--- src/rtl/mmio_timer.sv ---
// mmio_timer
// Memory-mapped timer that sits beside the data memory on the CPU load/store
// port. It provides a prescaled 32-bit up-counter, a compare register, a
// sticky match flag (write-1-to-clear) and a level interrupt.
//
// Ports:
//   clk   - CPU clock, all state updates on the rising edge
//   rstn  - asynchronous active-low reset
//   addr  - byte address from the CPU
//   din   - right-aligned store data
//   DMWr  - store strobe
//   ls    - access type: [1:0] size (00 byte, 01 half, 10 word, 11 none),
//           [2] unsigned load, [3] ignored
//   dout  - combinational load data, extended per ls
//   hit   - address falls in the 32-byte window at BASE
//   irq   - STATUS.MF & CTRL.IE
//
// Register map (offset): 0x00 CTRL {IE,AR,EN}, 0x04 COUNT, 0x08 CMP,
// 0x0C STATUS {MF} (W1C), 0x10 PRESC[15:0], 0x14-0x1C unmapped.
module mmio_timer #(
    parameter logic [31:0] BASE = 32'h0000_0400
) (
    input  logic        clk,
    input  logic        rstn,
    input  logic [31:0] addr,
    input  logic [31:0] din,
    input  logic        DMWr,
    input  logic [3:0]  ls,
    output logic [31:0] dout,
    output logic        hit,
    output logic        irq
);

    typedef enum logic [2:0] {
        REG_CTRL   = 3'd0,
        REG_COUNT  = 3'd1,
        REG_CMP    = 3'd2,
        REG_STATUS = 3'd3,
        REG_PRESC  = 3'd4
    } reg_sel_e;

    typedef enum logic [1:0] {
        SZ_BYTE = 2'b00,
        SZ_HALF = 2'b01,
        SZ_WORD = 2'b10,
        SZ_NONE = 2'b11
    } size_e;

    logic [2:0]  ctrl_q;
    logic [31:0] count_q;
    logic [31:0] cmp_q;
    logic        mf_q;
    logic [15:0] presc_q;
    logic [15:0] pcnt_q;

    reg_sel_e    sel;
    size_e       size;
    logic        access_ok;
    logic [3:0]  be;
    logic [31:0] wdata;
    logic [31:0] bmask;
    logic [31:0] rd_reg;
    logic [31:0] shifted;
    logic [31:0] merged;
    logic        wr;
    logic        en;
    logic        tick;
    logic        match;
    logic        unused_ls3;

    assign unused_ls3 = ls[3];

    assign hit  = (addr[31:5] == BASE[31:5]);
    assign sel  = reg_sel_e'(addr[4:2]);
    assign size = size_e'(ls[1:0]);

    // Access decode: alignment check, byte-lane enables and lane-replicated
    // store data so the merge below is a single mask operation.
    always_comb begin
        access_ok = 1'b0;
        be        = 4'b0000;
        wdata     = '0;
        case (size)
            SZ_BYTE: begin
                access_ok = 1'b1;
                be        = 4'b0001 << addr[1:0];
                wdata     = {4{din[7:0]}};
            end
            SZ_HALF: begin
                access_ok = ~addr[0];
                be        = addr[1] ? 4'b1100 : 4'b0011;
                wdata     = {2{din[15:0]}};
            end
            SZ_WORD: begin
                access_ok = (addr[1:0] == 2'b00);
                be        = 4'b1111;
                wdata     = din;
            end
            default: begin
                access_ok = 1'b0;
                be        = 4'b0000;
                wdata     = '0;
            end
        endcase
    end

    assign bmask = {{8{be[3]}}, {8{be[2]}}, {8{be[1]}}, {8{be[0]}}};

    always_comb begin
        rd_reg = '0;
        case (sel)
            REG_CTRL:   rd_reg = {29'd0, ctrl_q};
            REG_COUNT:  rd_reg = count_q;
            REG_CMP:    rd_reg = cmp_q;
            REG_STATUS: rd_reg = {31'd0, mf_q};
            REG_PRESC:  rd_reg = {16'd0, presc_q};
            default:    rd_reg = '0;
        endcase
    end

    assign shifted = rd_reg >> {addr[1:0], 3'b000};
    assign merged  = (rd_reg & ~bmask) | (wdata & bmask);
    assign wr      = DMWr & hit & access_ok;

    always_comb begin
        dout = '0;
        if (hit && access_ok) begin
            case (size)
                SZ_BYTE: dout = ls[2] ? {24'd0, shifted[7:0]}
                                      : {{24{shifted[7]}}, shifted[7:0]};
                SZ_HALF: dout = ls[2] ? {16'd0, shifted[15:0]}
                                      : {{16{shifted[15]}}, shifted[15:0]};
                SZ_WORD: dout = shifted;
                default: dout = '0;
            endcase
        end
    end

    assign en    = ctrl_q[0];
    assign tick  = en && (pcnt_q == presc_q);
    assign match = (count_q == cmp_q);

    always_ff @(posedge clk or negedge rstn) begin
        if (!rstn) begin
            ctrl_q  <= '0;
            count_q <= '0;
            cmp_q   <= '0;
            mf_q    <= 1'b0;
            presc_q <= '0;
            pcnt_q  <= '0;
        end else begin
            if (wr && sel == REG_CTRL) begin
                ctrl_q <= merged[2:0];
            end
            if (wr && sel == REG_CMP) begin
                cmp_q <= merged;
            end
            if (wr && sel == REG_PRESC) begin
                presc_q <= merged[15:0];
            end

            // Prescaler restarts on a PRESC write or when EN is written 0.
            if (wr && sel == REG_PRESC) begin
                pcnt_q <= '0;
            end else if (wr && sel == REG_CTRL && !merged[0]) begin
                pcnt_q <= '0;
            end else if (tick) begin
                pcnt_q <= '0;
            end else if (en) begin
                pcnt_q <= pcnt_q + 16'd1;
            end

            // CPU write to COUNT overrides the tick update on the same edge.
            if (wr && sel == REG_COUNT) begin
                count_q <= merged;
            end else if (tick) begin
                count_q <= (match && ctrl_q[1]) ? 32'd0 : count_q + 32'd1;
            end

            // A match set wins over a W1C clear on the same edge.
            if (tick && match) begin
                mf_q <= 1'b1;
            end else if (wr && sel == REG_STATUS && be[0] && wdata[0]) begin
                mf_q <= 1'b0;
            end
        end
    end

    assign irq = mf_q & ctrl_q[2];

endmodule

--- config.mk ---
export PLATFORM = ihp-sg13g2
export DESIGN_NAME = mmio_timer
export DESIGN_NICKNAME = d
export VERILOG_FILES = /design/src/rtl/mmio_timer.sv
export SDC_FILE = /design/constraint.sdc
export NUM_CORES = 1
export LEC_CHECK = 0
export BUFFER_PORTS_ARGS = -buffer_cell sg13g2_buf_2
export CAP_MARGIN = 20
export CORE_UTILIZATION = 25
export DETAILED_ROUTE_END_ITERATION = 7
export GPL_TIMING_DRIVEN = 1
export SETUP_SLACK_MARGIN = 0.2
export SYNTH_ARGS = -nofsm -noshare
export SYNTH_HDL_FRONTEND = slang
export SYNTH_SLANG_ARGS = --single-unit
--- constraint.sdc ---
create_clock -name clk -period 2 [get_ports clk]
set_input_delay 0.1 -clock clk [delete_from_list [all_inputs] [get_ports clk]]
set_output_delay 0.1 -clock clk [all_outputs]
set_load 0.01 [all_outputs]
--- ihp-sg13g2_excerpts/config.mk ---
# Excerpt of ihp-sg13g2/config.mk
# The design's config.mk overrides what is set with ?=.
export DONT_USE_CELLS += \
sg13g2_lgcp_1 \
sg13g2_sighold \
sg13g2_slgcp_1 \
sg13g2_dfrbp_2
export CORE_MARGIN ?= 17.5
export PLACE_DENSITY ?= 0.65
export MIN_ROUTING_LAYER    ?= Metal2
export MAX_ROUTING_LAYER    ?= Metal5
--- ihp-sg13g2_excerpts/tech.lef ---
# Excerpt of ihp-sg13g2/lef/sg13g2_tech.lef
LAYER Metal2
  TYPE ROUTING ;
  DIRECTION VERTICAL ;
  PITCH 0.48 ;
  WIDTH 0.20 ;
END Metal2
LAYER Metal3
  TYPE ROUTING ;
  DIRECTION HORIZONTAL ;
  PITCH 0.42 ;
  WIDTH 0.20 ;
END Metal3
LAYER Metal4
  TYPE ROUTING ;
  DIRECTION VERTICAL ;
  PITCH 0.48 ;
  WIDTH 0.20 ;
END Metal4
LAYER Metal5
  TYPE ROUTING ;
  DIRECTION HORIZONTAL ;
  PITCH 0.42 ;
  WIDTH 0.20 ;
END Metal5
# Excerpt of ihp-sg13g2/lef/sg13g2_stdcell.lef
SITE CoreSite
  CLASS CORE ;
  SIZE 0.48 BY 3.78 ;
END CoreSite
--- ihp-sg13g2_excerpts/setRC.tcl ---
# Excerpt of ihp-sg13g2/setRC.tcl
# Resistance in kohm and capacitance in pF, per um of wire. Final timing uses extracted values instead.
set_layer_rc -layer Metal2 -resistance 2.53519E-03 -capacitance 1.69121E-04
set_layer_rc -layer Metal3 -resistance 1.54329E-03 -capacitance 1.82832E-04
set_layer_rc -layer Metal4 -resistance 6.31424E-04 -capacitance 1.66454E-04
set_layer_rc -layer Metal5 -resistance 6.84051E-04 -capacitance 8.57431E-05
set_wire_rc -signal -resistance 2.07259E-03 -capacitance 1.73072E-04
set_wire_rc -clock -resistance 2.48603E-03 -capacitance 1.44812E-04
--- ihp-sg13g2_excerpts/cells.lib ---
/* An excerpt, not the whole library; the values are those that the flow read. It holds, for a
   selection of cell families, the type with the most instances after synthesis of run 1. It also
   covers part of the worst setup path after synthesis of run 1. Some of that path's arcs have their
   delay table, with only the index points near the path's slews and loads. Further tables are
   examples, with their first few index points only. Other cells, attributes and tables are omitted.
   */
/* ihp-sg13g2/lib/sg13g2_stdcell_typ_1p20V_25C.lib */
library (sg13g2_stdcell_typ_1p20V_25C) {
  delay_model : table_lookup;
  capacitive_load_unit (1,pf);
  leakage_power_unit : "1pW";
  time_unit : "1ns";
  voltage_unit : "1V";
  nom_temperature : 25;
  nom_voltage : 1.2;
  operating_conditions (sg13g2_stdcell_typ_1p20V_25C) {
    process : 1;
    temperature : 25;
    voltage : 1.2;
  }
  lu_table_template (TIMING_DELAY_7x7ds1) {
    variable_1 : input_net_transition;
    variable_2 : total_output_net_capacitance;
  }
  power_lut_template (passive_POWER_7x1ds1) {
    variable_1 : input_transition_time;
  }
  cell (sg13g2_a21oi_1) {
    area : 9.072;
    cell_leakage_power : 114.477;
    pin (Y) {
      direction : "output";
      function : "!((A1*A2)+B1)";
      max_capacitance : 0.3;
    }
    pin (A1) {
      direction : "input";
      capacitance : 0.00301392;
      rise_capacitance : 0.00298592;
      fall_capacitance : 0.00304192;
    }
    pin (A2) {
      direction : "input";
      capacitance : 0.00304949;
      rise_capacitance : 0.00309582;
      fall_capacitance : 0.00300316;
    }
    pin (B1) {
      direction : "input";
      capacitance : 0.00287829;
      rise_capacitance : 0.0029488;
      fall_capacitance : 0.00280779;
    }
  }
  cell (sg13g2_and2_1) {
    area : 9.072;
    pin (X) {
      direction : "output";
      function : "(A*B)";
      max_capacitance : 0.3;
      timing () {
        related_pin : "B";
        timing_sense : positive_unate;
        timing_type : combinational;
        cell_rise (TIMING_DELAY_7x7ds1) {
          index_1 ("0.0186, 0.0966, 0.174");
          index_2 ("0.001, 0.0234");
          values ( \
            "0.0708644, 0.139707", \
            "0.101782, 0.171414", \
            "0.12286, 0.19369" \
          );
        }
      }
    }
    pin (A) {
      direction : "input";
      capacitance : 0.00254256;
      rise_capacitance : 0.00254437;
      fall_capacitance : 0.00254074;
    }
    pin (B) {
      direction : "input";
      capacitance : 0.00253612;
      rise_capacitance : 0.0025895;
      fall_capacitance : 0.00248274;
    }
  }
  cell (sg13g2_and4_2) {
    area : 16.3296;
    pin (X) {
      direction : "output";
      function : "(A*B*C*D)";
      max_capacitance : 0.6;
      timing () {
        related_pin : "B";
        timing_sense : positive_unate;
        timing_type : combinational;
        cell_rise (TIMING_DELAY_7x7ds1) {
          index_1 ("0.0966, 0.174, 0.3294, 0.6408");
          index_2 ("0.001, 0.0468");
          values ( \
            "0.186775, 0.286222", \
            "0.213057, 0.31363", \
            "0.255704, 0.359395", \
            "0.320903, 0.430683" \
          );
        }
      }
    }
    pin (A) {
      direction : "input";
      capacitance : 0.00237367;
      rise_capacitance : 0.00236495;
      fall_capacitance : 0.0023824;
    }
    pin (B) {
      direction : "input";
      capacitance : 0.00249258;
      rise_capacitance : 0.00253172;
      fall_capacitance : 0.00245345;
    }
    pin (C) {
      direction : "input";
      capacitance : 0.00249039;
      rise_capacitance : 0.00253879;
      fall_capacitance : 0.00244199;
    }
    pin (D) {
      direction : "input";
      capacitance : 0.0024971;
      rise_capacitance : 0.00255491;
      fall_capacitance : 0.00243929;
    }
  }
  cell (sg13g2_buf_16) {
    area : 45.36;
    pin (X) {
      direction : "output";
      function : "A";
      max_capacitance : 4.8;
      timing () {
        related_pin : "A";
        timing_sense : positive_unate;
        timing_type : combinational;
        cell_rise (TIMING_DELAY_7x7ds1) {
          index_1 ("0.0186, 0.0966");
          index_2 ("0.001, 0.3744");
          values ( \
            "0.0559696, 0.129942", \
            "0.09361, 0.168776" \
          );
        }
      }
    }
    pin (A) {
      direction : "input";
      capacitance : 0.0170499;
      rise_capacitance : 0.0173358;
      fall_capacitance : 0.016764;
    }
  }
  cell (sg13g2_dfrbpq_1) {
    area : 48.9888;
    cell_leakage_power : 510.516;
    pin (Q) {
      direction : "output";
      function : "IQ";
      max_capacitance : 0.3;
      timing () {
        related_pin : "CLK";
        timing_sense : non_unate;
        timing_type : rising_edge;
        cell_rise (TIMING_DELAY_7x7ds1) {
          index_1 ("0.0186, 0.0966");
          index_2 ("0.001, 0.0234");
          values ( \
            "0.156312, 0.221556", \
            "0.193883, 0.259702" \
          );
        }
      }
    }
    pin (CLK) {
      direction : "input";
      capacitance : 0.00276968;
      rise_capacitance : 0.00296935;
      fall_capacitance : 0.00253673;
      internal_power () {
        rise_power (passive_POWER_7x1ds1) {
          index_1 ("0.0186, 0.0966");
          values ( \
            "0.0110468, 0.0106605" \
          );
        }
      }
    }
    pin (D) {
      direction : "input";
      capacitance : 0.00141962;
      rise_capacitance : 0.00140953;
      fall_capacitance : 0.00142972;
    }
    pin (RESET_B) {
      direction : "input";
      capacitance : 0.00508666;
      rise_capacitance : 0.00509659;
      fall_capacitance : 0.00507838;
    }
    ff (IQ,IQN) {
      clear : "RESET_B'";
      clocked_on : "CLK";
      next_state : "D";
    }
  }
  cell (sg13g2_nand2_1) {
    area : 7.2576;
    cell_leakage_power : 81.2456;
    pin (Y) {
      direction : "output";
      function : "!(A*B)";
      max_capacitance : 0.3;
    }
    pin (A) {
      direction : "input";
      capacitance : 0.00288593;
      rise_capacitance : 0.00292764;
      fall_capacitance : 0.00284422;
    }
    pin (B) {
      direction : "input";
      capacitance : 0.00297812;
      rise_capacitance : 0.00309603;
      fall_capacitance : 0.0028602;
    }
  }
  cell (sg13g2_nand4_1) {
    area : 10.8864;
    pin (Y) {
      direction : "output";
      function : "!(A*B*C*D)";
      max_capacitance : 0.3;
      timing () {
        related_pin : "D";
        timing_sense : negative_unate;
        timing_type : combinational;
        cell_fall (TIMING_DELAY_7x7ds1) {
          index_1 ("0.0186, 0.0966");
          index_2 ("0.001, 0.0234, 0.039");
          values ( \
            "0.0829563, 0.26089, 0.383439", \
            "0.108794, 0.289985, 0.412895" \
          );
        }
      }
    }
    pin (A) {
      direction : "input";
      capacitance : 0.00287103;
      rise_capacitance : 0.00290247;
      fall_capacitance : 0.00283958;
    }
    pin (B) {
      direction : "input";
      capacitance : 0.00301034;
      rise_capacitance : 0.00310698;
      fall_capacitance : 0.00291369;
    }
    pin (C) {
      direction : "input";
      capacitance : 0.00302907;
      rise_capacitance : 0.00313842;
      fall_capacitance : 0.00291972;
    }
    pin (D) {
      direction : "input";
      capacitance : 0.00299934;
      rise_capacitance : 0.00312127;
      fall_capacitance : 0.00287742;
    }
  }
  cell (sg13g2_nor4_2) {
    area : 21.7728;
    pin (Y) {
      direction : "output";
      function : "!(A+B+C+D)";
      max_capacitance : 0.6;
      timing () {
        related_pin : "A";
        timing_sense : negative_unate;
        timing_type : combinational;
        cell_rise (TIMING_DELAY_7x7ds1) {
          index_1 ("0.174, 0.3294");
          index_2 ("0.001, 0.0468");
          values ( \
            "0.153314, 0.431654", \
            "0.175937, 0.465974" \
          );
        }
      }
    }
    pin (A) {
      direction : "input";
      capacitance : 0.00575888;
      rise_capacitance : 0.00569235;
      fall_capacitance : 0.0058254;
    }
    pin (B) {
      direction : "input";
      capacitance : 0.00571716;
      rise_capacitance : 0.00569981;
      fall_capacitance : 0.0057345;
    }
    pin (C) {
      direction : "input";
      capacitance : 0.00567206;
      rise_capacitance : 0.00570015;
      fall_capacitance : 0.00564397;
    }
    pin (D) {
      direction : "input";
      capacitance : 0.00553397;
      rise_capacitance : 0.00571868;
      fall_capacitance : 0.00534926;
    }
  }
  cell (sg13g2_o21ai_1) {
    area : 9.072;
    pin (Y) {
      direction : "output";
      function : "!((A1+A2)*B1)";
      max_capacitance : 0.3;
      timing () {
        related_pin : "A2";
        timing_sense : negative_unate;
        timing_type : combinational;
        cell_rise (TIMING_DELAY_7x7ds1) {
          index_1 ("0.0186, 0.0966");
          index_2 ("0.001, 0.0234, 0.039");
          values ( \
            "0.0584838, 0.216364, 0.323736", \
            "0.0878974, 0.251992, 0.359716" \
          );
        }
      }
    }
    pin (A1) {
      direction : "input";
      capacitance : 0.00337155;
      rise_capacitance : 0.00346418;
      fall_capacitance : 0.00327892;
    }
    pin (A2) {
      direction : "input";
      capacitance : 0.0033406;
      rise_capacitance : 0.00352754;
      fall_capacitance : 0.00315366;
    }
    pin (B1) {
      direction : "input";
      capacitance : 0.00320963;
      rise_capacitance : 0.00329962;
      fall_capacitance : 0.00311964;
    }
  }
}
Yosys cells after proc, flatten, opt, wreduce, memory -nomap -nowiden
Index checks and enable logic that the tools add are counted.

Equality and inequality tests: 9. $add $sub $neg: 2. Shifts and indexed selects: 2. Reduce and logical (&&, ||, !) cells: 19. Multiply operators: 0. $lt $le $gt $ge: 0. Bitwise logic cells: 8. Mux-type cells: 18. Div/mod/pow operators: 0.

Operators with widths (count): $mux W32 (6); $pmux W32 S3 (2); $pmux W32 S5 (1); $and A32 B32 Y32 (2); $mux W16 (4); $add A32 B1 Y32 const B (1); $eq A32 B32 Y1 (1); $not A32 Y32 (1); $or A32 B32 Y32 (1); $shr A32 B5 Y32 (1); $eq A27 B6 Y1 const B (1); $add A16 B1 Y16 const B (1); $eq A16 B16 Y1 (1); $logic_and A1 B1 Y1 (12); $pmux W4 S3 (1); $eq A3 B2 Y1 const B (2); $logic_not A2 Y1 (2); $mux W4 (1); $reduce_bool A2 Y1 (2); $reduce_bool A4 Y1 (1); $shl A1 B2 Y4 const A (1); $and A1 B1 Y1 (3); $eq A3 B1 Y1 const B (1); $eq A3 B3 Y1 const B (1); 7 further kinds (8).

Memories: 0. Bits in registers: 100. Word-level logic and storage cells: 64. Bits in latches: 0. Bits in writable memories: 0. Input port bits: 71. Output and inout bits: 34. Bits in read-only memories: 0.

Logic depth before layout (Yosys ltp)
Gate-level depths: netlist of run 1.

Depth after elaboration: 9. Gate-level depth with buffers: 11. Mapped depth without buffers: 6.

Least setup slack after synthesis of run 1
Ideal clock, no wire load.

Kind: register to register. Start: register count_q[4]. End: register count_q[30]. Buffers on the path: 1. Setup time: 0.129 ns. Stages on the path, launching flop included: 8. Data arrival time: 1.310 ns. Path slack: 0.561 ns. Period minus slack after synthesis: 1.439 ns. Data required time: 1.871 ns. Path through: dfrbpq_1 -> buf_16 -> nand4_1 -> nor4_2 -> and4_2 -> and2_1 -> nand4_1 -> o21ai_1.

Longest elaborated chain between the ends: 5. Elaborated cells between the ends (all ways): 6. Those cells by class: 1 x add/sub; 1 x eq/ne; 3 x mux; 1 x reduce/logical.

RTL lines: start: declaration (line 50) `logic [31:0] count_q;`; start signal: assignment (line 175) `count_q <= merged;`; start signal: assignment (line 177) `count_q <= (match && ctrl_q[1]) ? 32'd0 : count_q + 32'd1;`; parallel branches: the longest is 2 deep, another holds $add A32 B1 Y32; $mux W32 * (line 177); $mux W32 * (line 176) `end else if (tick) begin`; $mux W32 * (line 174) `if (wr && sel == REG_COUNT) begin`.

Mark *: on every way between the ends. The select of a mux whose other input is x is not followed. A chain may end at the register's enable or synchronous reset.

Final worst setup path of run 1
Start: register cmp_q[26]. End: register count_q[25].

Longest elaborated chain between the ends: 5.

RTL lines: start: declaration (line 51) `logic [31:0] cmp_q;`; start signal: assignment (line 156) `cmp_q <= merged;`; $eq A32 B32 Y1 (line 141) `assign match = (count_q == cmp_q);`; $logic_and A1 B1 Y1 (line 177); $mux W32 (line 177); $mux W32 (line 176); $mux W32 (line 174).

Every way passes these cells. The select of a mux whose other input is x is not followed.

The excerpt's cells in the synthesized netlist of run 1
Cells by type: nand2_1 (count 123, area 892.7 µm²); nand4_1 (count 114, area 1241.0 µm²); a21oi_1 (count 110, area 997.9 µm²); dfrbpq_1 (count 100, area 4898.9 µm²); o21ai_1 (count 99, area 898.1 µm²); and2_1 (count 30, area 272.2 µm²); buf_16 (count 1, area 45.4 µm²); nor4_2 (count 1, area 21.8 µm²); and4_2 (count 1, area 16.3 µm²); other types (29) (count 563, area 6367.8 µm²); total (count 1142, area 15652.1 µm²).

Cell delays on the worst setup path before layout of run 1
Ideal clock, no wire load.

Kind: register to register. Launch clock arrival: 0.0000 ns.

Arcs: dfrbpq_1 (pins CLK -> Q, edge in and out rise -> rise, input slew 0.0000 ns, fanout 1, load 0.0173 pF, cell delay 0.1948 ns); buf_16 (pins A -> X, edge in and out rise -> rise, input slew 0.0798 ns, fanout 9, load 0.0296 pF, cell delay 0.0913 ns); nand4_1 (pins D -> Y, edge in and out rise -> fall, input slew 0.0242 ns, fanout 4, load 0.0144 pF, cell delay 0.1914 ns); nor4_2 (pins A -> Y, edge in and out fall -> rise, input slew 0.1906 ns, fanout 6, load 0.0235 pF, cell delay 0.2930 ns); and4_2 (pins B -> X, edge in and out rise -> rise, input slew 0.2606 ns, fanout 4, load 0.0110 pF, cell delay 0.2591 ns); and2_1 (pins B -> X, edge in and out rise -> rise, input slew 0.0618 ns, fanout 1, load 0.0031 pF, cell delay 0.0945 ns); nand4_1 (pins D -> Y, edge in and out rise -> fall, input slew 0.0279 ns, fanout 1, load 0.0032 pF, cell delay 0.1032 ns); o21ai_1 (pins A2 -> Y, edge in and out fall -> rise, input slew 0.0748 ns, fanout 1, load 0.0014 pF, cell delay 0.0826 ns).

Data arrival time: 1.3099 ns. Data required time: 1.8714 ns. Path slack: 0.5615 ns.

==> results of run 1 <==
==> timing repair <==
| action | 4_1_cts | 5_1_grt |
|---|---|---|
| hold endpoints to repair | 0 | 0 |
| endpoints found under the setup margin | 25 | 44 |
| resized for setup | 5 | 12 |
| hold buffers | 0 | 0 |
| setup buffers | 4 | 5 |
| pin swaps | 2 | 6 |
==> sequential cells by signal, indices dropped and copies added, names as in the netlist <==
name,flops
cmp_q,32
count_q,32
pcnt_q,16
presc_q,16
ctrl_q,3
mf_q,1
==> critical path: stages (launching register included) <==
cell and delay [ns]:
dfrbpq_1 0.22, xnor2_1 0.16, nand4_1 0.27, nor4_2 0.16, buf_1 0.16, nand3_1 0.13, buf_4 0.14, buf_1 0.15
nand4_1 0.09, nand4_1 0.11
==> metal layers <==
layer / part of all wire (%) / GRT usage (%) / wire length [um] / vias up
Metal3: 46 / 10.9 / 19500 / 408
Metal1: - / - / - / 4515
Metal2: 47 / 16.0 / 20000 / 4332
Metal4: 5.9 / 0.242 / 2510 / 10
Metal5: 0.55 / 0.132 / 232 / -
==> where the power goes <==
part	internal [mW]	total [mW]	switching, mW
Combinational	0.147	0.370	0.222
Sequential	2.66	2.66	0.0000740
Clock	1.22	1.87	0.649
==> final cells by class <==
class	instances	area, um2
clock buffers	17	749
clock inverters	12	65.3
fillers	4191	43900
inverters	25	136
multi-input cells	883	9240
flip-flops and latches	100	4900
repair buffers	281	2290
==> worst paths after layout <==
kind,slack (ns),endpoint,cells past startpoint
setup / recovery,0.28,count_q[25],9
hold / removal,0.06,pcnt_q[13],1
setup reg to reg,0.28,count_q[25],9
hold reg to reg,0.31,cmp_q[9],2
max in group asynchronous,1.33,cmp_q[22],3
min in group clk,0.10,cmp_q[9],3
==> metrics by stage <==
stage / instance area (um2) / hold WS, ns / setup slack [ns]
2_1_floorplan: 15700 / 0.197 / 0.561
3_3_place_gp: 16400 / 0.286 / 0.158
3_5_place_dp: 16400 / 0.298 / 0.136
4_1_cts: 17300 / 0.0444 / 0.229
5_1_grt: 17400 / 0.0411 / 0.203
6_report: 17400 / 0.0600 / 0.279
==> layout by cell type, fill, tap and decap left out, drive strengths merged, types with 8 or more instances in the layout <==
cell type	instances
xor2	13
o21ai	99
a22oi	20
nor3	11
mux2	33
nand2b	20
nor2b	8
buf	298
a21oi	111
nand3b	46
a221oi	11
nand3	46
nor4	15
a21o	28
inv	37
and4	10
xnor2	46
dfrbpq	100
and2	30
or2	8
nor2	73
nand4	114
nand2	123
==> kinds of logic (layout without fill, tap and decap cells) <==
group                     after synthesis  count (layout)
and+or+nand+nor                       516             516
AOI/OAI and AO/OA                     269             269
buffers and inverters                 159             335
DFF                                   100             100
xor gates and xnor gates               59              59
muxes                                  39              39
==> impl_results.md, run 1 <==
- Outcome: finished with violations
- Failing checks: max-fanout violations
- CTS tree: built
- Max Slew Vio Count: 0
- GRT Util Overall: 6.71%
- Drt drc: 0
- Min Tclk post-route: 1.72 ns
- Rel. slew slack: 84.6%
- Dpl cells: 1280
- Drt pass-1 iters: 5
- Total CTS buffers: 17
- Max-cap violations: 0
- Setup CP Type: reg2reg
- CP Launch Type: register
- Vias in the first global route: 9116
- DR vias: 9265
- Final core occ: 28.4%
- Antenna violations before repair: 0
- Post-route ant nets: 0
- Diode count: 0
- Initial DRC count: 773
- Syn. warnings: 1
- XOR/XNOR share of the synthesized area: 5.47%
- Post-Syn Area: 0.0157 mm2
- # rows: 65
- Vias per cell: 7.03
- Fmax: 581 MHz
- PwrDens: 282 mW/mm2
- Synth unique cells: 38
- H-Tree Depth: 4
- Top area cells in the synthesized netlist: dfrbpq_1 31%, nand4_1 7.9%, a21oi_1 6.4%, o21ai_1 5.7%, nand2_1 5.7%
- Total power: 4.90 mW
- HP Class: in2async
- Grt ovf: 0
- Die span in x: 285 um
- Tcrit/Tclk final: 86.1%
- Pins over their fanout limit: 1
- Wire per inst: 32.1 um
- Crit path arrival time: 1.89 ns
- Final net count: 1379
- FF+latch count, synth: 100
- Final HPWL DP: 34900 um
- Area Growth Syn to Fin: 11.1%
- Die area: 0.0814 mm2
- Layout cell share with drive strength beyond 1: 12.1%
- Top_reg_cell synth: dfrbpq_1
- Largest area contributor in the netlist: dfrbpq_1
- Worst reg2reg path startpoint: cmp_q[26]
- Critical Path Start: cmp_q[26]
- LEAKAGE: 2820 nW
- CTS clk-pin slew, worst paths: 0.03 ns
- Max clock buf depth: 2
- Cell Count, Final, Fillers Out: 1318
- Syn Inst Count: 1142
- Avg Inst Size Synth: 13.7 um2
- CTS Root Cell: buf_8
- Sequential area share after synthesis: 31.3%
- Post-synthesis compound-gate area fraction: 16.9%
- Top Ports: 105
- Final hold vios: 0
- Peak VDD IR: 7.40 mV
- Worst Tran Pin Value: 0.385 ns
- Core area: 0.0613 mm2
- Commonest cells in the netlist: 123 x nand2_1, 114 x nand4_1, 110 x a21oi_1, 100 x dfrbpq_1, 99 x o21ai_1
- Most frequent cell after synthesis: nand2_1
- Largest family of logic cells by synthesized area: simple AND/OR/NAND/NOR gates
- Clk Latency, worst-skew pair: 0.30 ns
- Routability cong.: 0.590
- Clk sinks: 100
- Die height: 285 um
- Well tap count: 0
- Critical Path RT: 2.17 ns
- Crit. End Element: register
- PortBufs: 103
- Initial core utilization: 25.5%
- Synth Net Count: 1213
- Crit-path max FO: 8
- Simple-gate share of the synthesized area: 31.1%
- Global-route wire length before repair: 63400 um
- Largest net degree at the start of global routing: 17
- Synth top area share: 31.3%
- Setup TNS Final: 0 ns
- Detailed Route WL: 42300 um
- Fin Clk Skew: 0.00431 ns
- RSZ-0062 raised after global routing: no
- Setup Viol. Count Final: 0
- Multiplexer share of the synthesized area: 5.29%
No activity file was read; power rests on OpenSTA's default activity.
==> run 2, diff against run 1 <==
- CORE_UTILIZATION: 25 -> 40
==> run 2 against run 1 <==
Effect of this change: the flow still finishes with violations (max-fanout violations); worst hold slack better by 0.028 ns; die area fell by 33%; power fell by 0.35%; sequential power barely moved; clock-buffer cell count unchanged; critical path type unchanged; largest power group unchanged; highest routed layer unchanged.
==> impl_results.md, run 2 (synthesis results as in run 1) <==
- Outcome: finished with violations (unchanged)
- Failing checks: max-fanout violations (unchanged)
- Area Growth Syn to Fin: 11.5% (was 11.1%)
- Post-route ant nets: 0 (unchanged)
- CTS Root Cell: buf_8 (unchanged)
- Grt ovf: 0 (unchanged)
- Final HPWL DP: 33700 um (was 34900 um)
- Fin Clk Skew: 0.00758 ns (was 0.00431 ns)
- Diode count: 0 (unchanged)
- Largest net degree at the start of global routing: 17 (unchanged)
- Vias in the first global route: 8922 (was 9116)
- Setup TNS Final: 0 ns (unchanged)
- HP Class: in2async (unchanged)
- Worst Tran Pin Value: 0.394 ns (was 0.385 ns)
- Clk Latency, worst-skew pair: 0.30 ns (about the same)
- Max Slew Vio Count: 0 (unchanged)
- Most common cell after layout, fill and taps aside: buf_1 (unchanged)
- # hold bufs at CTS: 0 (unchanged)
- Drt pass-1 iters: 5 (unchanged)
- Setup Viol. Count Final: 0 (unchanged)
- Layout cell share with drive strength beyond 1: 12.6% (was 12.1%)
- H-Tree Depth: 4 (unchanged)
- Critical Path RT: 2.16 ns (was 2.17 ns)
- PwrDens: 280 mW/mm2 (was 282 mW/mm2)
- Fillers: 2345 (was 4191)
- Initial DRC count: 688 (was 773)
- Pins over their fanout limit: 1 (unchanged)
- Crit-path max FO: 7 (was 8)
- Core area: 0.0380 mm2 (was 0.0613 mm2)
- Die area: 0.0542 mm2 (was 0.0814 mm2)
- Die height: 233 um (was 285 um)
- Crit. End Element: register (unchanged)
- Biggest regs: cmp_q x32, count_q x32 (unchanged)
- Routed length on Metal2: 18600 um (was 20000 um)
- Fmax: 588 MHz (was 581 MHz)
- Routability cong.: 0.582 (was 0.590)
- DR WL Metal4: 2430 um (was 2510 um)
- Peak VDD IR: 36.2 mV (was 7.40 mV)
- PortBufs: 103 (unchanged)
- Pre-CTS setup slack: 0.117 ns (was 0.136 ns)
- # rows: 51 (was 65)
- CP Launch Type: register (unchanged)
- Detailed Route WL: 41300 um (was 42300 um)
- Max-cap violations: 0 (unchanged)
- Vias per cell: 6.94 (was 7.03)
- Max clock buf depth: 2 (unchanged)
- Final hold vios: 0 (unchanged)
- Well tap count: 0 (unchanged)
- CTS clk-pin slew, worst paths: 0.03 ns (about the same)
- Global-route wire length before repair: 61900 um (was 63400 um)
- Wire per inst: 31.3 um (was 32.1 um)
- Antenna violations before repair: 0 (unchanged)
- GRT Util Overall: 9.90% (was 6.71%)
- CTS tree: built (unchanged)
- LEAKAGE: 1360 nW (was 2820 nW)
- RSZ-0062 raised after global routing: yes (was no)
- Tcrit/Tclk final: 85.0% (was 86.1%)
- Die span in x: 233 um (was 285 um)
- Top Ports: 105 (unchanged)
- Crit path arrival time: 1.86 ns (was 1.89 ns)
- Worst setup margin: 0.300 ns (was 0.279 ns)
- Clk sinks: 100 (unchanged)
- Total CTS buffers: 17 (unchanged)
- Setup CP Type: reg2reg (unchanged)
- Routed wl Metal3: 20200 um (was 19500 um)
- Rel. slew slack: 84.3% (was 84.6%)
- DR vias: 9178 (was 9265)
- Min Tclk post-route: 1.70 ns (was 1.72 ns)
- Final net count: 1383 (was 1379)
- Drt drc: 0 (unchanged)
- Commonest cells after routing, fill and taps aside: 154 x buf_1, 125 x buf_2, 122 x nand2_1, 114 x nand4_1, 107 x a21oi_1 (was 158 x buf_1, 121 x nand2_1, 119 x buf_2, 114 x nand4_1, 107 x a21oi_1)
- Initial core utilization: 41.2% (was 25.5%)
run 2: repair_timing:
action,CTS,global route
resized for setup,4,16
pin swaps,1,12
setup buffers,2,9
endpoints found under the setup margin,32,43
run 2: worst paths after layout:
| path | from | to | slack, ns | cells after the start |
|---|---|---|---|---|
| min | rstn | presc_q[7] | 0.09 | 1 |
| max | count_q[28] | count_q[15] | 0.30 | 9 |
| max reg2reg | count_q[28] | count_q[15] | 0.30 | 9 |
| min in group clk | din[19] | cmp_q[19] | 0.10 | 4 |
| min reg2reg | cmp_q[2] | cmp_q[2] | 0.31 | 2 |
| max in group asynchronous | rstn | presc_q[10] | 1.34 | 4 |
run 2: critical path, cell delays in order (launching register included):
cell,delay [ns]
dfrbpq_1,0.23
xnor2_1,0.15
nand4_1,0.25
nor4_2,0.24
nand3_1,0.15
buf_1,0.10
buf_1,0.13
buf_1,0.13
nand2_1,0.09
a221oi_1,0.09
run 2: final cells by class:
class	count	area, um2	area share (%)
inverters	25	136	0.780
repair buffers	285	2360	13.5
clock buffers	17	749	4.29
flip-flops and latches	100	4910	28.1
clock inverters	12	65.3	0.374
multi-input cells	883	9240	52.9
run 2: power breakdown:
| group | internal, mW | switching (mW) |
|---|---|---|
| Sequential | 2.66 | 0.0000789 |
| Combinational | 0.148 | 0.223 |
| Clock | 1.22 | 0.631 |
run 2: through the flow:
stage | total power [mW] | hold slack [ns] | std cells | utilization [%] | area [um2]
2_1_floorplan | 2.89 | 0.197 | 1142 | - | 15700
3_3_place_gp | 3.04 | 0.298 | 1282 | 43.3 | 16500
3_5_place_dp | 3.05 | 0.304 | 1282 | 43.3 | 16500
4_1_cts | 4.91 | 0.0776 | 1313 | 45.5 | 17300
5_1_grt | 5.01 | 0.0808 | 1322 | 45.9 | 17500
6_report | 4.88 | 0.0877 | 1322 | 45.9 | 17500
run 2: per-layer routing:
metal | vias to the layer above | share of wire (%) | track usage, %
Metal5 | - | 0.23 | 0
Metal4 | 16 | 5.9 | 0.450
Metal3 | 379 | 49 | 17.1
Metal2 | 4275 | 45 | 22.6
Metal1 | 4508 | - | -
==> run 3, diff against run 2 <==
- BUFFER_PORTS_ARGS: -buffer_cell sg13g2_buf_2 -> -buffer_cell sg13g2_buf_4
==> run 3 against run 2 <==
Effect of this change: the run still ends with max-fanout violations unresolved; sequential share of layout area is 0.95 points lower; register-to-register slack hardly changed; via count decreased by 0.41%; maximum frequency down 0.51%; sequential cell count stayed put; setup slack got worse by 0.0087 ns; worst hold slack worse by 0.054 ns; first-iteration DRC count is 15% higher; core utilization grew 1.6 points.
==> impl_results.md, run 3 (synthesis results as in run 1) <==
- Outcome: finished with violations (unchanged)
- Failing checks: max-fanout violations (unchanged)
- Grt ovf: 0 (unchanged)
- Final HPWL DP: 34100 um (was 33700 um)
- Max Slew Vio Count: 0 (unchanged)
- Clk Latency, worst-skew pair: 0.30 ns (about the same)
- Crit. End Element: register (unchanged)
- CTS tree: built (unchanged)
- DR vias: 9140 (was 9178)
- Setup CP Type: reg2reg (unchanged)
- Switching pwr: 0.860 mW (was 0.855 mW)
- Crit path arrival time: 1.88 ns (was 1.86 ns)
- Wire per inst: 31.4 um (was 31.3 um)
- CP Launch Type: register (unchanged)
- Diode count: 0 (unchanged)
- Initial core utilization: 41.2% (unchanged)
- Crit-path max FO: 8 (was 7)
- Most common cell after layout, fill and taps aside: buf_1 (unchanged)
- Final net count: 1387 (was 1383)
- CTS clk-pin slew, worst paths: 0.03 ns (about the same)
- Min Tclk post-route: 1.71 ns (was 1.70 ns)
- Max-cap violations: 0 (unchanged)
- Drt drc: 0 (unchanged)
- H-Tree Depth: 4 (unchanged)
- Largest net degree at the start of global routing: 17 (unchanged)
- Die span in x: 233 um (unchanged)
- Die height: 233 um (unchanged)
- Critical Path RT: 2.18 ns (was 2.16 ns)
- Setup Viol. Count Final: 0 (unchanged)
- Biggest regs: cmp_q x32, count_q x32 (unchanged)
- Global-route wire length before repair: 62100 um (was 61900 um)
- Commonest cells after routing, fill and taps aside: 153 x buf_1, 122 x nand2_1, 114 x nand4_1, 113 x buf_4, 107 x a21oi_1 (was 154 x buf_1, 125 x buf_2, 122 x nand2_1, 114 x nand4_1, 107 x a21oi_1)
- Pre-CTS setup slack: 0.160 ns (was 0.117 ns)
- Capturing point of the worst reg2reg path: count_q[31] (was count_q[15])
- Clk pwr share: 37.6% (was 37.9%)
- Area Growth Syn to Fin: 15.3% (was 11.5%)
- Routability cong.: 0.572 (was 0.582)
- Worst Tran Pin Value: 0.456 ns (was 0.394 ns)
- Initial DRC count: 790 (was 688)
- Sw frac: 17.5% (about the same)
- Peak VDD IR: 6.30 mV (was 36.2 mV)
- Setup TNS Final: 0 ns (unchanged)
- HP Class: in2async (unchanged)
- PwrDens: 272 mW/mm2 (was 280 mW/mm2)
- Final hold vios: 0 (unchanged)
- Drt pass-1 iters: 5 (unchanged)
- GRT Util Overall: 9.96% (was 9.90%)
- Well tap count: 0 (unchanged)
- Hold_ws: 0.0339 ns (was 0.0877 ns)
- Die area: 0.0542 mm2 (unchanged)
- Worst setup margin: 0.291 ns (was 0.300 ns)
- Fin Clk Skew: 0.00643 ns (was 0.00758 ns)
- Combinational cell fraction of total power: 8.3% (was 7.6%)
- Reg power frac: 54.1% (was 54.5%)
- Fmax: 585 MHz (was 588 MHz)
- LEAKAGE: 1340 nW (was 1360 nW)
- Layout cell share with drive strength beyond 1: 12.8% (was 12.6%)
- Worst reg2reg path startpoint: count_q[11] (was count_q[28])
- Pins over their fanout limit: 1 (unchanged)
- Total power: 4.92 mW (was 4.88 mW)
- Detailed Route WL: 41700 um (was 41300 um)
- R2r worst-path depth: 8 (was 9)
- Max clock buf depth: 2 (unchanged)
- Fillers: 2318 (was 2345)
- Int Power: 4.06 mW (was 4.02 mW)
- Total CTS buffers: 17 (unchanged)
- RSZ-0062 raised after global routing: yes (unchanged)
- Worst R2R Setup Slack: 0.29 ns (was 0.30 ns)
- Rel. slew slack: 81.8% (was 84.3%)
- Post-route ant nets: 0 (unchanged)
- Top Ports: 105 (unchanged)
- Vias in the first global route: 8961 (was 8922)
- CTS Root Cell: buf_8 (unchanged)
- Tcrit/Tclk final: 85.4% (was 85.0%)
- # rows: 51 (unchanged)
- Clk sinks: 100 (unchanged)
- # hold bufs at CTS: 0 (unchanged)
- PortBufs: 103 (unchanged)
- Core area: 0.0380 mm2 (unchanged)
- Vias per cell: 6.89 (was 6.94)
- Antenna violations before repair: 0 (unchanged)
## run 3: changes by cell type in the layout (fill, tap and decap cells not counted)
cell and delta:
buf_4 +109, and2_1 -1, dfrbpq_2 -2, nor2_1 +1
buf_2 -102, and2_2 +1, nor2_2 -1, buf_1 -1
buf_8 -2, dfrbpq_1 +2
## run 3: power by group through the flow
| stage | combinational, mW | sequential, mW | clock (mW) |
|---|---|---|---|
| after floorplan | 0.206 | 2.69 | 0 |
| after global placement | 0.391 | 2.69 | 0 |
| after detailed placement | 0.395 | 2.69 | 0 |
| after CTS | 0.397 | 2.66 | 1.87 |
| after global routing | 0.433 | 2.66 | 1.95 |
| final | 0.406 | 2.66 | 1.85 |
## run 3: cell type report
| cell class | count | area [um2] | share of cell area (%) |
|---|---|---|---|
| clock inverter | 12 | 65.3 | 0.362 |
| sequential | 100 | 4900 | 27.2 |
| multi-input combinational | 883 | 9240 | 51.2 |
| timing repair buffer | 289 | 2960 | 16.4 |
| inverter | 25 | 136 | 0.754 |
| clock buffer | 17 | 749 | 4.15 |
## run 3: what timing repair did
item / 4_1_cts / 5_1_grt
setup buffers: 1 / 12
resized for setup: 4 / 14
setup endpoints to repair: 31 / 44
endpoints found under the hold margin: 0 / 0
pin swaps: 0 / 9
## run 3: routing by layer
layer / up-vias / wire, um / track usage (%)
Metal1: 4523 / - / -
Metal2: 4260 / 19000 / 22.7
Metal3: 353 / 20500 / 17.3
Metal4: 4 / 2120 / 0.329
Metal5: - / 46 / 0
## run 3: how the worst max path moves through the flow
stage                              to  cells after the start  slack, ns        start
after detailed placement  count_q[31]                      8       0.16     cmp_q[0]
final                     count_q[31]                      8       0.29  count_q[11]
after global placement    count_q[30]                      8       0.17     cmp_q[0]
after global routing      count_q[31]                      8       0.18  count_q[28]
after floorplan           count_q[30]                      7       0.56   count_q[4]
after CTS                    dout[27]                      9       0.20  count_q[23]
## run 3: worst max-delay path: stages, from the launching register on
cell and delay, ns:
dfrbpq_1 0.30, xnor2_1 0.15, nand4_1 0.19, nor4_2 0.23
nand3_1 0.17, buf_4 0.14, buf_1 0.16, a221oi_1 0.18
o21ai_1 0.07
## run 3: per-stage QoR
step	area [um2]	std cells	utilization (%)
after floorplan	15700	1142	-
after global placement	17100	1284	44.9
after detailed placement	17100	1284	44.9
after CTS	17900	1314	47.1
after global routing	18100	1326	47.5
final	18100	1326	47.5
